`src/rtl/mem_port_arbiter_pkg.sv`:
```
// Shared definitions for the IF/DM single-port RAM arbiter.
package mem_port_arbiter_pkg;

  typedef enum logic [1:0] {
    ST_IDLE  = 2'd0,
    ST_WRITE = 2'd1,
    ST_READ  = 2'd2
  } state_t;

  typedef enum logic {
    REQ_IF = 1'b0,
    REQ_DM = 1'b1
  } req_id_t;

  localparam int DEF_MEM_LAT    = 1;
  localparam int DEF_STARVE_MAX = 4;

  // Counter widths cover the legal ranges MEM_LAT 0..7 and STARVE_MAX 1..15.
  localparam int LAT_W    = 3;
  localparam int STARVE_W = 4;

endpackage

```
`src/rtl/mem_arb_pick.sv`:
```
// Combinational winner select: DM normally wins, IF wins alone or once DM has
// been granted STARVE_MAX times in a row while IF was waiting.
module mem_arb_pick
  import mem_port_arbiter_pkg::*;
#(
  parameter int STARVE_MAX = DEF_STARVE_MAX
) (
  input  logic                if_req,
  input  logic                dm_req,
  input  logic [STARVE_W-1:0] starve_cnt,
  output req_id_t             winner,
  output logic                valid
);

  localparam logic [STARVE_W-1:0] STARVE_LIM = STARVE_W'(STARVE_MAX);

  // Priority decision; IF is the fallback winner when DM is not eligible.
  always_comb begin
    valid  = if_req | dm_req;
    winner = REQ_IF;
    if (dm_req && !(if_req && (starve_cnt == STARVE_LIM))) begin
      winner = REQ_DM;
    end
  end

endmodule

```
`src/rtl/mem_port_arbiter.sv`:
```
// Shares one single-port RAM between the instruction-fetch (IF) and the
// load/store (DM) paths with a registered request/grant/response FSM.
module mem_port_arbiter
  import mem_port_arbiter_pkg::*;
#(
  parameter int ADDR_W     = 32,
  parameter int DATA_W     = 32,
  parameter int MEM_LAT    = DEF_MEM_LAT,
  parameter int STARVE_MAX = DEF_STARVE_MAX
) (
  input  logic              clk,
  input  logic              reset,
  input  logic              if_req_i,
  input  logic [ADDR_W-1:0] if_addr_i,
  output logic              if_gnt_o,
  output logic              if_rvalid_o,
  output logic [DATA_W-1:0] if_rdata_o,
  input  logic              dm_req_i,
  input  logic              dm_we_i,
  input  logic [ADDR_W-1:0] dm_addr_i,
  input  logic [DATA_W-1:0] dm_wdata_i,
  output logic              dm_gnt_o,
  output logic              dm_rvalid_o,
  output logic [DATA_W-1:0] dm_rdata_o,
  output logic              we_o,
  output logic [ADDR_W-1:0] addr_o,
  output logic [DATA_W-1:0] data_o,
  input  logic [DATA_W-1:0] data_i,
  output logic              busy_o
);

  localparam logic [LAT_W-1:0]    LAT_LAST   = LAT_W'(MEM_LAT);
  localparam logic [STARVE_W-1:0] STARVE_LIM = STARVE_W'(STARVE_MAX);

  state_t              state_q, state_d;
  req_id_t             owner_q, owner_d;
  logic [LAT_W-1:0]    lat_q, lat_d;
  logic [STARVE_W-1:0] starve_q, starve_d;

  logic              if_gnt_d, dm_gnt_d, if_rvalid_d, dm_rvalid_d, we_d, busy_d;
  logic [DATA_W-1:0] if_rdata_d, dm_rdata_d, data_d;
  logic [ADDR_W-1:0] addr_d;

  req_id_t pick_winner;
  logic    pick_valid;

  mem_arb_pick #(
    .STARVE_MAX(STARVE_MAX)
  ) u_pick (
    .if_req    (if_req_i),
    .dm_req    (dm_req_i),
    .starve_cnt(starve_q),
    .winner    (pick_winner),
    .valid     (pick_valid)
  );

  // Next-state and next-output logic; pulses default low, data defaults hold.
  always_comb begin
    // NOTE: every signal gets a default here so no path through the case can infer a latch.
    state_d     = state_q;
    owner_d     = owner_q;
    lat_d       = lat_q;
    starve_d    = starve_q;
    if_gnt_d    = 1'b0;
    dm_gnt_d    = 1'b0;
    if_rvalid_d = 1'b0;
    dm_rvalid_d = 1'b0;
    if_rdata_d  = if_rdata_o;
    dm_rdata_d  = dm_rdata_o;
    we_d        = 1'b0;
    addr_d      = addr_o;
    data_d      = data_o;

    unique case (state_q)
      ST_IDLE: begin
        if (!if_req_i) starve_d = '0;
        if (pick_valid) begin
          owner_d = pick_winner;
          lat_d   = '0;
          if (pick_winner == REQ_DM) begin
            dm_gnt_d = 1'b1;
            addr_d   = dm_addr_i;
            if (if_req_i) begin
              starve_d = (starve_q == STARVE_LIM) ? STARVE_LIM : starve_q + 1'b1;
            end
            if (dm_we_i) begin
              we_d    = 1'b1;
              data_d  = dm_wdata_i;
              state_d = ST_WRITE;
            end else begin
              state_d = ST_READ;
            end
          end else begin
            if_gnt_d = 1'b1;
            addr_d   = if_addr_i;
            starve_d = '0;
            state_d  = ST_READ;
          end
        end
      end
      ST_WRITE: begin
        addr_d  = '0;
        data_d  = '0;
        state_d = ST_IDLE;
      end
      ST_READ: begin
        if (lat_q == LAT_LAST) begin
          addr_d  = '0;
          state_d = ST_IDLE;
          if (owner_q == REQ_IF) begin
            if_rvalid_d = 1'b1;
            if_rdata_d  = data_i;
          end else begin
            dm_rvalid_d = 1'b1;
            dm_rdata_d  = data_i;
          end
        end else begin
          lat_d = lat_q + 1'b1;
        end
      end
      default: state_d = ST_IDLE;
    endcase

    busy_d = (state_d != ST_IDLE);
  end

  // State and registered outputs; reset aborts any transaction in flight.
  always_ff @(posedge clk or negedge reset) begin
    // NOTE: sequential state uses non-blocking assignments so all flops update together.
    if (!reset) begin
      state_q     <= ST_IDLE;
      owner_q     <= REQ_IF;
      lat_q       <= '0;
      starve_q    <= '0;
      if_gnt_o    <= 1'b0;
      dm_gnt_o    <= 1'b0;
      if_rvalid_o <= 1'b0;
      dm_rvalid_o <= 1'b0;
      if_rdata_o  <= '0;
      dm_rdata_o  <= '0;
      we_o        <= 1'b0;
      addr_o      <= '0;
      data_o      <= '0;
      busy_o      <= 1'b0;
    end else begin
      state_q     <= state_d;
      owner_q     <= owner_d;
      lat_q       <= lat_d;
      starve_q    <= starve_d;
      if_gnt_o    <= if_gnt_d;
      dm_gnt_o    <= dm_gnt_d;
      if_rvalid_o <= if_rvalid_d;
      dm_rvalid_o <= dm_rvalid_d;
      if_rdata_o  <= if_rdata_d;
      dm_rdata_o  <= dm_rdata_d;
      we_o        <= we_d;
      addr_o      <= addr_d;
      data_o      <= data_d;
      busy_o      <= busy_d;
    end
  end

endmodule

```
`config.mk`:
```
export PLATFORM = asap7
export DESIGN_NAME = mem_port_arbiter
export DESIGN_NICKNAME = d
export VERILOG_FILES = /design/src/rtl/mem_port_arbiter_pkg.sv /design/src/rtl/mem_arb_pick.sv /design/src/rtl/mem_port_arbiter.sv
export SDC_FILE = /design/constraint.sdc
export NUM_CORES = 1
export LEC_CHECK = 0
export BUFFER_PORTS_ARGS = -buffer_cell BUFx2_ASAP7_75t_R
export CAP_MARGIN = 20
export CORE_ASPECT_RATIO = 1.1
export CORE_MARGIN = 3
export CORE_UTILIZATION = 45
export CORNER = WC
export CTS_CLUSTER_DIAMETER = 50
export DETAILED_ROUTE_END_ITERATION = 16
export GPL_TIMING_DRIVEN = 0
export PLACE_DENSITY_LB_ADDON = 0.12
export SYNTH_ARGS = -nofsm -noshare
export SYNTH_HDL_FRONTEND = slang
export SYNTH_SLANG_ARGS = --single-unit
```
`constraint.sdc`:
```
# times in ps, capacitances in fF
create_clock -name clk -period 399 [get_ports clk]
set_input_delay 79.8 -clock clk [delete_from_list [all_inputs] [get_ports clk]]
set_output_delay 79.8 -clock clk [all_outputs]
set_load 10 [all_outputs]
```
==> results.json, run 1 <==
{
  "cap_violations": 0,
  "post-dp-hpwl_um": 2630,
  "drt-initial-drc-count": 281,
  "rrSetupSlack_ps": 8,
  "clk_latency_ps": 123,
  "ys_seq_elements": 143,
  "worst_pin_slew_ps": 106,
  "required_ps": 489,
  "wirelength_um": 3370,
  "finClkSkew_ps": 7.80,
  "htree_levels": 4,
  "fmax_ghz": 2.56,
  "numCtsBuffers": 17,
  "regToRegEndpoint": "if_rdata_o[27]$_DFFE_PN0P_",
  "post-route-period-util_pct": 98.0,
  "clk_pin_slew_worst_paths_ps": 26,
  "fin_nets": 1427,
  "rows": 59,
  "period_minus_slack_ps": 391,
  "syn_area_sq_um": 110,
  "root_buffer": "BUFx4",
  "startpoint": "state_q[1]$_DFF_PN0_",
  "hp-class": "input port to flop",
  "wl_m2_um": 1000,
  "power_frac_seq_pct": 26.1,
  "p_int_mw": 1.21,
  "totalPowerFinal_mw": 2.41,
  "dr_wl_m4_um": 581,
  "p_clk_share_pct": 13.4,
  "hp-start": "dm_addr_i[17]",
  "yosys_warnings": 1,
  "die-area_sq_um": 468,
  "instances_no_fill": 1425,
  "crit_type": "flop to flop",
  "antenna_cells": 0,
  "syn_to_final_growth_pct": 39.5,
  "hold_depth": 4,
  "final_max_slew_viol_count": 0,
  "clock-sinks": 143,
  "avgSynthCellArea_sq_um": 0.140,
  "gp_congestion": 0.560,
  "multi_input_area_sq_um": 40.9,
  "grt-ovfl-total": 0,
  "seq_area_sq_um": 54.2,
  "die_h_um": 22.4,
  "n_fill_cell": 1349,
  "power.density_nw_per_um2": 15700,
  "numPlacedInstances": 1315,
  "swShare_pct": 49.7,
  "ys_seq_area_share_pct": 49.3,
  "cts_buffer_depth": 2,
  "postSynthCellCount": 788,
  "hold_violations": 0,
  "relSlewSlack_pct": 66.8,
  "combPwrFrac_pct": 60.5,
  "peakVddDrop_mv": 6.81,
  "wl_m3_um": 1490,
  "vias_per_cell": 6.45,
  "grt_max_degree": 52,
  "startpoint_type": "flop",
  "core_area_sq_um": 237,
  "r2r_cells": 6,
  "drc": 0,
  "cts_tree": "done",
  "io_buffers": 265,
  "async_flop_share_pct": 100,
  "detail_route.wl_per_cell_um": 2.37,
  "final_util_pct": 64.9,
  "outcome": "finished, final reports clean",
  "grt_use_total_pct": 8.30,
  "yosysUniqueCellTypes": 27,
  "r2r-start": "state_q[1]$_DFF_PN0_",
  "rsz0062_at_grt": "yes",
  "setup_viol": 0,
  "grt_pass1_wl_um": 4840,
  "arrival_ps": 481,
  "layout-drive-gt1-share_pct": 44.9,
  "pin_count": 267,
  "drt_first_pass_iters": 4,
  "p_leak_nw": 1620,
  "cp-end-kind": "flop",
  "synthFlopType": "DFFASRHQNx1",
  "path_max_fanout": 10,
  "die_w_um": 20.9,
  "p_sw_mw": 1.20,
  "ant_nets": 0,
  "initial_core_util_pct": 46.5,
  "worst_hold_path.endpoint": "addr_o[17]$_DFFE_PN0P_",
  "num_vias": 9193,
  "grt_pass1_vias": 8347
}
worst max-delay path by stage:
stage | end | depth (start not counted)
detailed placement | data_o[6]$_DFFE_PN0P_ | 7
floorplan | data_o[10]$_DFFE_PN0P_ | 7
global route | we_o | 3
global placement | data_o[12]$_DFFE_PN0P_ | 1
CTS | data_o[6] | 2
finish | if_rdata_o[27]$_DFFE_PN0P_ | 6
registers in the layout, summed over array words and instances (netlist names):
signal,count
owner_q,1
dm_rvalid_o,1
busy_o,1
if_rdata_o,32
dm_rdata_o,32
starve_q,4
if_rvalid_o,1
addr_o,32
dm_gnt_o,1
lat_q,3
state_q,2
data_o,32
if_gnt_o,1
cells by family after synthesis:
| kind of cell | Yosys count | synth area share (%) |
|---|---|---|
| flops | 143 | 49.3 |
| other cells | 1 | 0.0398 |
| compound gates | 243 | 24.3 |
| buf+inv | 245 | 13.5 |
| simple gates | 156 | 12.9 |
repair_timing:
action                     4_1_cts  5_1_grt
hold buffers                    44       21
pin swaps                        1        2
hold endpoints to repair        76       24
setup buffers                    7        5
setup endpoints to repair      126      153
gates cloned                     0        1
cell usage after synthesis (all sizes together), types with 2 or more instances:
library cell    n  area, sq um
OR3            66         5.77
AND2            6        0.642
INV           176         7.80
AND3           37         3.24
OA33           32         4.67
OA21           98         10.0
NAND2          35         3.06
OR5             3        0.350
AO21           38         3.32
DFFASRHQN     143         54.2
OR4             2        0.204
BUF            69         7.03
AOI21          34         3.97
AND4            4        0.408
AND5            2        0.408
OAI21          37         4.32
OA211           2        0.233
routing by layer:
layer	global-route usage (%)	vias up
M7	0	-
M3	15.3	650
M5	4.66	6
M4	6.36	157
M2	14.9	4908
M6	0	0
M1	-	3472
through the flow:
stage / hold slack, ps / cell area, sq um / setup slack [ps] / setup TNS, ps
2_1_floorplan: 51.6 / 116 / 4.25 / 0
3_3_place_gp: 96.7 / 139 / -138 / -19728
3_5_place_dp: 96.4 / 140 / -23.5 / -1143
4_1_cts: 0.172 / 150 / 0.0319 / 0
5_1_grt: -0.142 / 153 / -7.42 / -10.3
6_report: 4.69 / 153 / 7.80 / 0
cells in the final DEF, fill, tap and decap left out, types with 3 or more instances in the layout:
master and count:
BUFx3 56, AOI21x1 34, BUFx2 335, AND3x1 37, BUFx10 17, OA33x2 32, OR5x1 3, CKINVDCx5p33 6
INVx4 3, BUFx6f 7, OAI21x1 37, BUFx4f 3, AND4x1 4, OA21x2 98, AO21x1 38, OR3x1 66
AND2x2 4, NAND2x1 35, DFFASRHQNx1 143, INVx1 174, BUFx12f 10, TIEHIx1 143
cell type report:
class                      count  area share, %
clock buffer                  19           2.44
timing repair buffer         345           17.5
multi-input combinational    399           26.7
clock inverter                13           1.73
sequential                   143           35.3
tap                          118           2.24
tie                          143           4.08
buffer                        69           4.95
inverter                     176           5.09
critical path: stages, from the launching register on:
cell,delay [ps]
DFFASRHQNx1,94
BUFx6f,41
INVx2,18
AND5x2,74
AND2x4,45
BUFx3,42
OA21x2,39
power groups by stage:
stage | Clock, mW | Sequential, mW | Combinational (mW)
final | 0.323 | 0.628 | 1.46
after global routing | 0.338 | 0.636 | 1.51
after CTS | 0.327 | 0.628 | 1.44
after detailed placement | 0 | 0.638 | 1.43
after global placement | 0 | 0.638 | 1.42
after floorplan | 0 | 0.628 | 1.14
(Power assumes the default switching activity.)
==> run 2: changes to the inputs <==
- BUFFER_PORTS_ARGS: -buffer_cell BUFx2_ASAP7_75t_R -> default
- DONT_BUFFER_PORTS: default -> 1
==> run 2 against run 1 <==
  * The flow now finishes with violations (negative setup slack)
  * Global-route usage is 0.10 points lower
  * Largest power group unchanged
  * Die area did not move
  * Non-clock buffer count fell by 148
  * Register-to-register slack lost 11 ps
==> results.json, run 2 (synthesized netlist as in run 1, its figures left out) <==
{
  "die_h_um": 22.4,
  "fin_nets": 1279,
  "violations": "negative setup slack",
  "die_w_um": 20.9,
  "period_minus_slack_ps": 402,
  "instances_no_fill": 1277,
  "layout-drive-gt1-share_pct": 43.0,
  "numPlacedInstances": 1048,
  "startpoint_type": "flop",
  "wl_m2_um": 1050,
  "seq_area_sq_um": 54.2,
  "power.density_nw_per_um2": 15800,
  "holdWs_ps": 6.68,
  "final_util_pct": 60.4,
  "highest_layer": "M5",
  "cp-end-kind": "flop",
  "detail_route.wl_per_cell_um": 2.65,
  "crit_type": "flop to flop",
  "grt_use_total_pct": 8.20,
  "pre_cts_slack_ps": -24.9,
  "post-dp-hpwl_um": 2520,
  "multi_input_area_sq_um": 40.9,
  "rsz0062_at_grt": "yes",
  "required_ps": 510,
  "gp_congestion": 0.546,
  "ant_nets": 0,
  "post-route-period-util_pct": 101,
  "arrival_ps": 513,
  "pin_count": 267,
  "tns_ps": -7.20,
  "drc": 0,
  "r2r_cells": 7,
  "final_common_cell": "BUFx2",
  "p_leak_nw": 1460,
  "drt_first_pass_iters": 4,
  "totalPowerFinal_mw": 2.26,
  "drt-initial-drc-count": 243,
  "hold_violations": 0,
  "path_max_fanout": 10,
  "final_max_slew_viol_count": 0,
  "cts_buffer_depth": 2,
  "hold_depth": 4,
  "peakVddDrop_mv": 6.83,
  "worst_pin_slew_ps": 184,
  "syn_to_final_growth_pct": 29.8,
  "wl_m3_um": 1540,
  "n_fill_cell": 1265,
  "htree_levels": 4,
  "finClkSkew_ps": 7.88,
  "numCtsBuffers": 17,
  "rows": 59,
  "design_area_sq_um": 143,
  "die-area_sq_um": 468,
  "worst_slack_ps": -3.14,
  "hp-class": "input port to flop",
  "grt_pass1_vias": 8048,
  "core_area_sq_um": 237,
  "num_vias": 8905,
  "initial_core_util_pct": 46.5,
  "vias_per_cell": 6.97,
  "root_buffer": "BUFx4",
  "grt_max_degree": 144,
  "clock-sinks": 143,
  "relSlewSlack_pct": 42.4,
  "placed_area_sq_um": 120,
  "io_buffers": 0,
  "outcome": "finished with violations",
  "clk_pin_slew_worst_paths_ps": 26,
  "wirelength_um": 3380,
  "cts_tree": "done",
  "grt-ovfl-total": 0,
  "most-common-layout-cells": "222 x BUFx2, 143 x DFFASRHQNx1, 143 x TIEHIx1",
  "dr_wl_m4_um": 539,
  "fmax_ghz": 2.49,
  "clk_latency_ps": 123,
  "antenna_cells": 0,
  "setup_viol": 8,
  "grt_pass1_wl_um": 4780,
  "cap_violations": 0
}
run 2: changes by cell type in the layout (fill, tap and decap cells not counted), sizes merged:
cell / delta
BUF: -148
run 2: area by class of cell:
class                      count  share of cell area, %
sequential                   143                   38.0
multi-input combinational    399                   28.7
timing repair buffer         197                   10.7
inverter                     176                   6.11
buffer                        69                   5.25
tie                          143                   4.38
clock buffer                  19                   2.62
tap                          118                   2.41
clock inverter                13                   1.87
run 2: timing repair:
item	CTS	global route
cloned	0	2
endpoints found under the setup margin	153	153
hold buffers	157	23
hold endpoints to repair	273	39
pin swaps	1	30
setup buffers	5	8
run 2: final timing paths:
kind	from	to	slack (ps)
hold / removal	dm_addr_i[1]	addr_o[1]$_DFFE_PN0P_	7
setup reg to reg	state_q[0]$_DFF_PN0_	dm_rdata_o[14]$_DFFE_PN0P_	-3
max in group asynchronous	reset	dm_rdata_o[21]$_DFFE_PN0P_	316
min in group asynchronous	reset	if_rdata_o[19]$_DFFE_PN0P_	10
hold reg to reg	addr_o[14]$_DFFE_PN0P_	addr_o[14]$_DFFE_PN0P_	105
setup / recovery	state_q[0]$_DFF_PN0_	dm_rdata_o[14]$_DFFE_PN0P_	-3
run 2: where the power goes:
group | internal (mW) | total [mW] | leakage [nW] | switching, mW
combinational | 0.352 | 1.29 | 1020 | 0.940
clock | 0.171 | 0.322 | 101 | 0.151
sequential | 0.557 | 0.642 | 340 | 0.0845
run 2: routing by layer:
| metal | GRT usage (%) | vias to the layer above |
|---|---|---|
| M2 | 15.6 | 4848 |
| M5 | 4.06 | 0 |
| M6 | 0 | 0 |
| M4 | 5.35 | 164 |
| M1 | - | 3176 |
| M7 | 0 | - |
| M3 | 15.5 | 717 |
run 2: worst max-delay path, cell delays in order (launching register included):
cell	delay, ps
DFFASRHQNx1	87
BUFx12	44
INVx11	16
OR5x1	87
BUFx6f	45
BUFx12f	32
OR3x1	46
OA21x2	29
==> run 3: changes to the inputs <==
- CORE_UTILIZATION: 45 -> 44
- CTS_CLUSTER_SIZE: default -> 14
==> run 3 against run 2 <==
  * The flow now finishes without violations
  * Total power increased by 0.17%
  * Setup slack gained 7.8 ps
  * Clock power increased by 2%
  * Largest cell class unchanged
  * Critical path type unchanged
  * Final cell count about the same
  * Largest power group unchanged
  * Design area decreased by 0.50%
  * Sequential power barely moved
  * Global-route usage is 0.057 points lower
  * Worst hold slack got worse by 3.7 ps
  * Highest routed layer unchanged
  * Fmax increased by 2.0%
  * Clock skew rose by 0.54 ps
==> results.json, run 3 (synthesized netlist as in run 1, its figures left out) <==
{
  "detail_route.wl_per_cell_um": 2.64,
  "regToRegEndpoint": "dm_rdata_o[19]$_DFFE_PN0P_",
  "fmax_ghz": 2.54,
  "grt_pass1_wl_um": 4790,
  "rrSetupSlack_ps": 5,
  "die-area_sq_um": 476,
  "fin_nets": 1276,
  "required_ps": 510,
  "layout-drive-gt1-share_pct": 43.1,
  "relSlewSlack_pct": 42.2,
  "syn_to_final_growth_pct": 29.2,
  "drt_first_pass_iters": 4,
  "num_vias": 8787,
  "post-dp-hpwl_um": 2520,
  "io_buffers": 0,
  "worst_slack_ps": 4.67,
  "final_common_cell": "BUFx2",
  "final_util_pct": 58.4,
  "drt-initial-drc-count": 227,
  "wl_m3_um": 1510,
  "setup_viol": 0,
  "ant_nets": 0,
  "rows": 60,
  "pre_cts_slack_ps": -27.9,
  "startpoint_type": "flop",
  "rsz0062_at_grt": "yes",
  "hp-class": "input port to flop",
  "p_leak_nw": 1450,
  "post-route-period-util_pct": 98.8,
  "cp-end-kind": "flop",
  "n_fill_cell": 1278,
  "cp-endpoint": "dm_rdata_o[19]$_DFFE_PN0P_",
  "final_max_slew_viol_count": 0,
  "clk_pin_slew_worst_paths_ps": 27,
  "clk_latency_ps": 124,
  "grt_max_degree": 144,
  "cts_tree": "done",
  "drc": 0,
  "power.density_nw_per_um2": 15900,
  "tns_ps": 0,
  "pin_count": 267,
  "holdWs_ps": 3.00,
  "r2r_cells": 7,
  "numCtsBuffers": 17,
  "r2r-start": "state_q[0]$_DFF_PN0_",
  "most-common-layout-cells": "227 x BUFx2, 143 x DFFASRHQNx1, 143 x TIEHIx1",
  "cap_violations": 0,
  "htree_levels": 4,
  "finClkSkew_ps": 8.41,
  "dr_wl_m4_um": 545,
  "cts_buffer_depth": 2,
  "die_w_um": 21.1,
  "period_minus_slack_ps": 394,
  "hold_violations": 0,
  "gp_congestion": 0.550,
  "vias_per_cell": 6.89,
  "grt_use_total_pct": 8.14,
  "root_buffer": "BUFx4",
  "core_area_sq_um": 243,
  "instances_no_fill": 1276,
  "clock-sinks": 143,
  "outcome": "finished, final reports clean",
  "worst_pin_slew_ps": 185,
  "wirelength_um": 3370,
  "numPlacedInstances": 1050,
  "die_h_um": 22.6,
  "path_max_fanout": 10,
  "peakVddDrop_mv": 6.92,
  "wl_m2_um": 1050,
  "grt-ovfl-total": 0,
  "arrival_ps": 505,
  "initial_core_util_pct": 45.2,
  "grt_pass1_vias": 8058,
  "antenna_cells": 0,
  "startpoint": "state_q[0]$_DFF_PN0_",
  "crit_type": "flop to flop"
}
-- run 3: cell types whose count changed in the layout (fill, tap and decap cells not counted), moves of 3 or more --
cell	delta
BUFx2	+5
INVx2	+3
CKINVDCx5p33	-4
BUFx4f	+7
INVx1	-3
BUFx3	-14
INVx6	+3
-- run 3: critical path, stage by stage, from the launching register on --
cell,delay (ps)
DFFASRHQNx1,87
BUFx12,45
INVx13,16
OR5x1,75
BUFx6f,44
BUFx12f,35
OR3x1,46
OA21x2,29
-- run 3: final cells by class --
class / count / area (sq um) / area share [%]
Buffer: 69 / 7.52 / 5.29
Clock buffer: 19 / 3.78 / 2.66
Clock inverter: 13 / 2.10 / 1.48
Inverter: 176 / 8.79 / 6.19
Multi-Input combinational cell: 399 / 40.9 / 28.8
Sequential cell: 143 / 54.2 / 38.1
Tap cell: 120 / 3.50 / 2.46
Tie cell: 143 / 6.25 / 4.40
Timing Repair Buffer: 194 / 15.0 / 10.6
-- run 3: worst min-delay path by stage --
stage	from	slack [ps]	cells after the start	endpoint
2_1_floorplan	reset	52	0	addr_o[0]$_DFFE_PN0P_
3_3_place_gp	reset	57	0	if_rdata_o[19]$_DFFE_PN0P_
3_5_place_dp	reset	57	0	if_rdata_o[18]$_DFFE_PN0P_
4_1_cts	if_addr_i[25]	0.1	4	addr_o[25]$_DFFE_PN0P_
5_1_grt	dm_addr_i[17]	-1	4	addr_o[17]$_DFFE_PN0P_
6_report	dm_addr_i[30]	3	4	addr_o[30]$_DFFE_PN0P_
-- run 3: power by group --
| group | internal, mW | leakage, nW | switching [mW] |
|---|---|---|---|
| combinational | 0.350 | 1010 | 0.940 |
| clock | 0.173 | 104 | 0.154 |
| sequential | 0.557 | 340 | 0.0854 |
| total | 1.08 | 1450 | 1.18 |
-- run 3: metrics by stage --
| stage | area (sq um) | power (mW) |
|---|---|---|
| floorplan | 116 | 1.76 |
| detailed placement | 120 | 1.88 |
| CTS | 139 | 2.25 |
| global placement | 120 | 1.88 |
| finish | 142 | 2.26 |
| global route | 142 | 2.33 |
-- run 3: metal layers --
layer | GRT usage [%] | part of all wire, % | up-vias
M7 | 0 | 0 | -
M2 | 15.5 | 31 | 4802
M5 | 3.97 | 7.8 | 0
M6 | 0 | 0 | 0
M4 | 5.74 | 16 | 160
M1 | - | - | 3170
M3 | 15.2 | 45 | 655
-- run 3: what timing repair did --
action / CTS / global route
setup buffers: 5 / 4
setup endpoints to repair: 156 / 151
hold endpoints to repair: 273 / 37
hold buffers: 165 / 18
pin swaps: 1 / 2
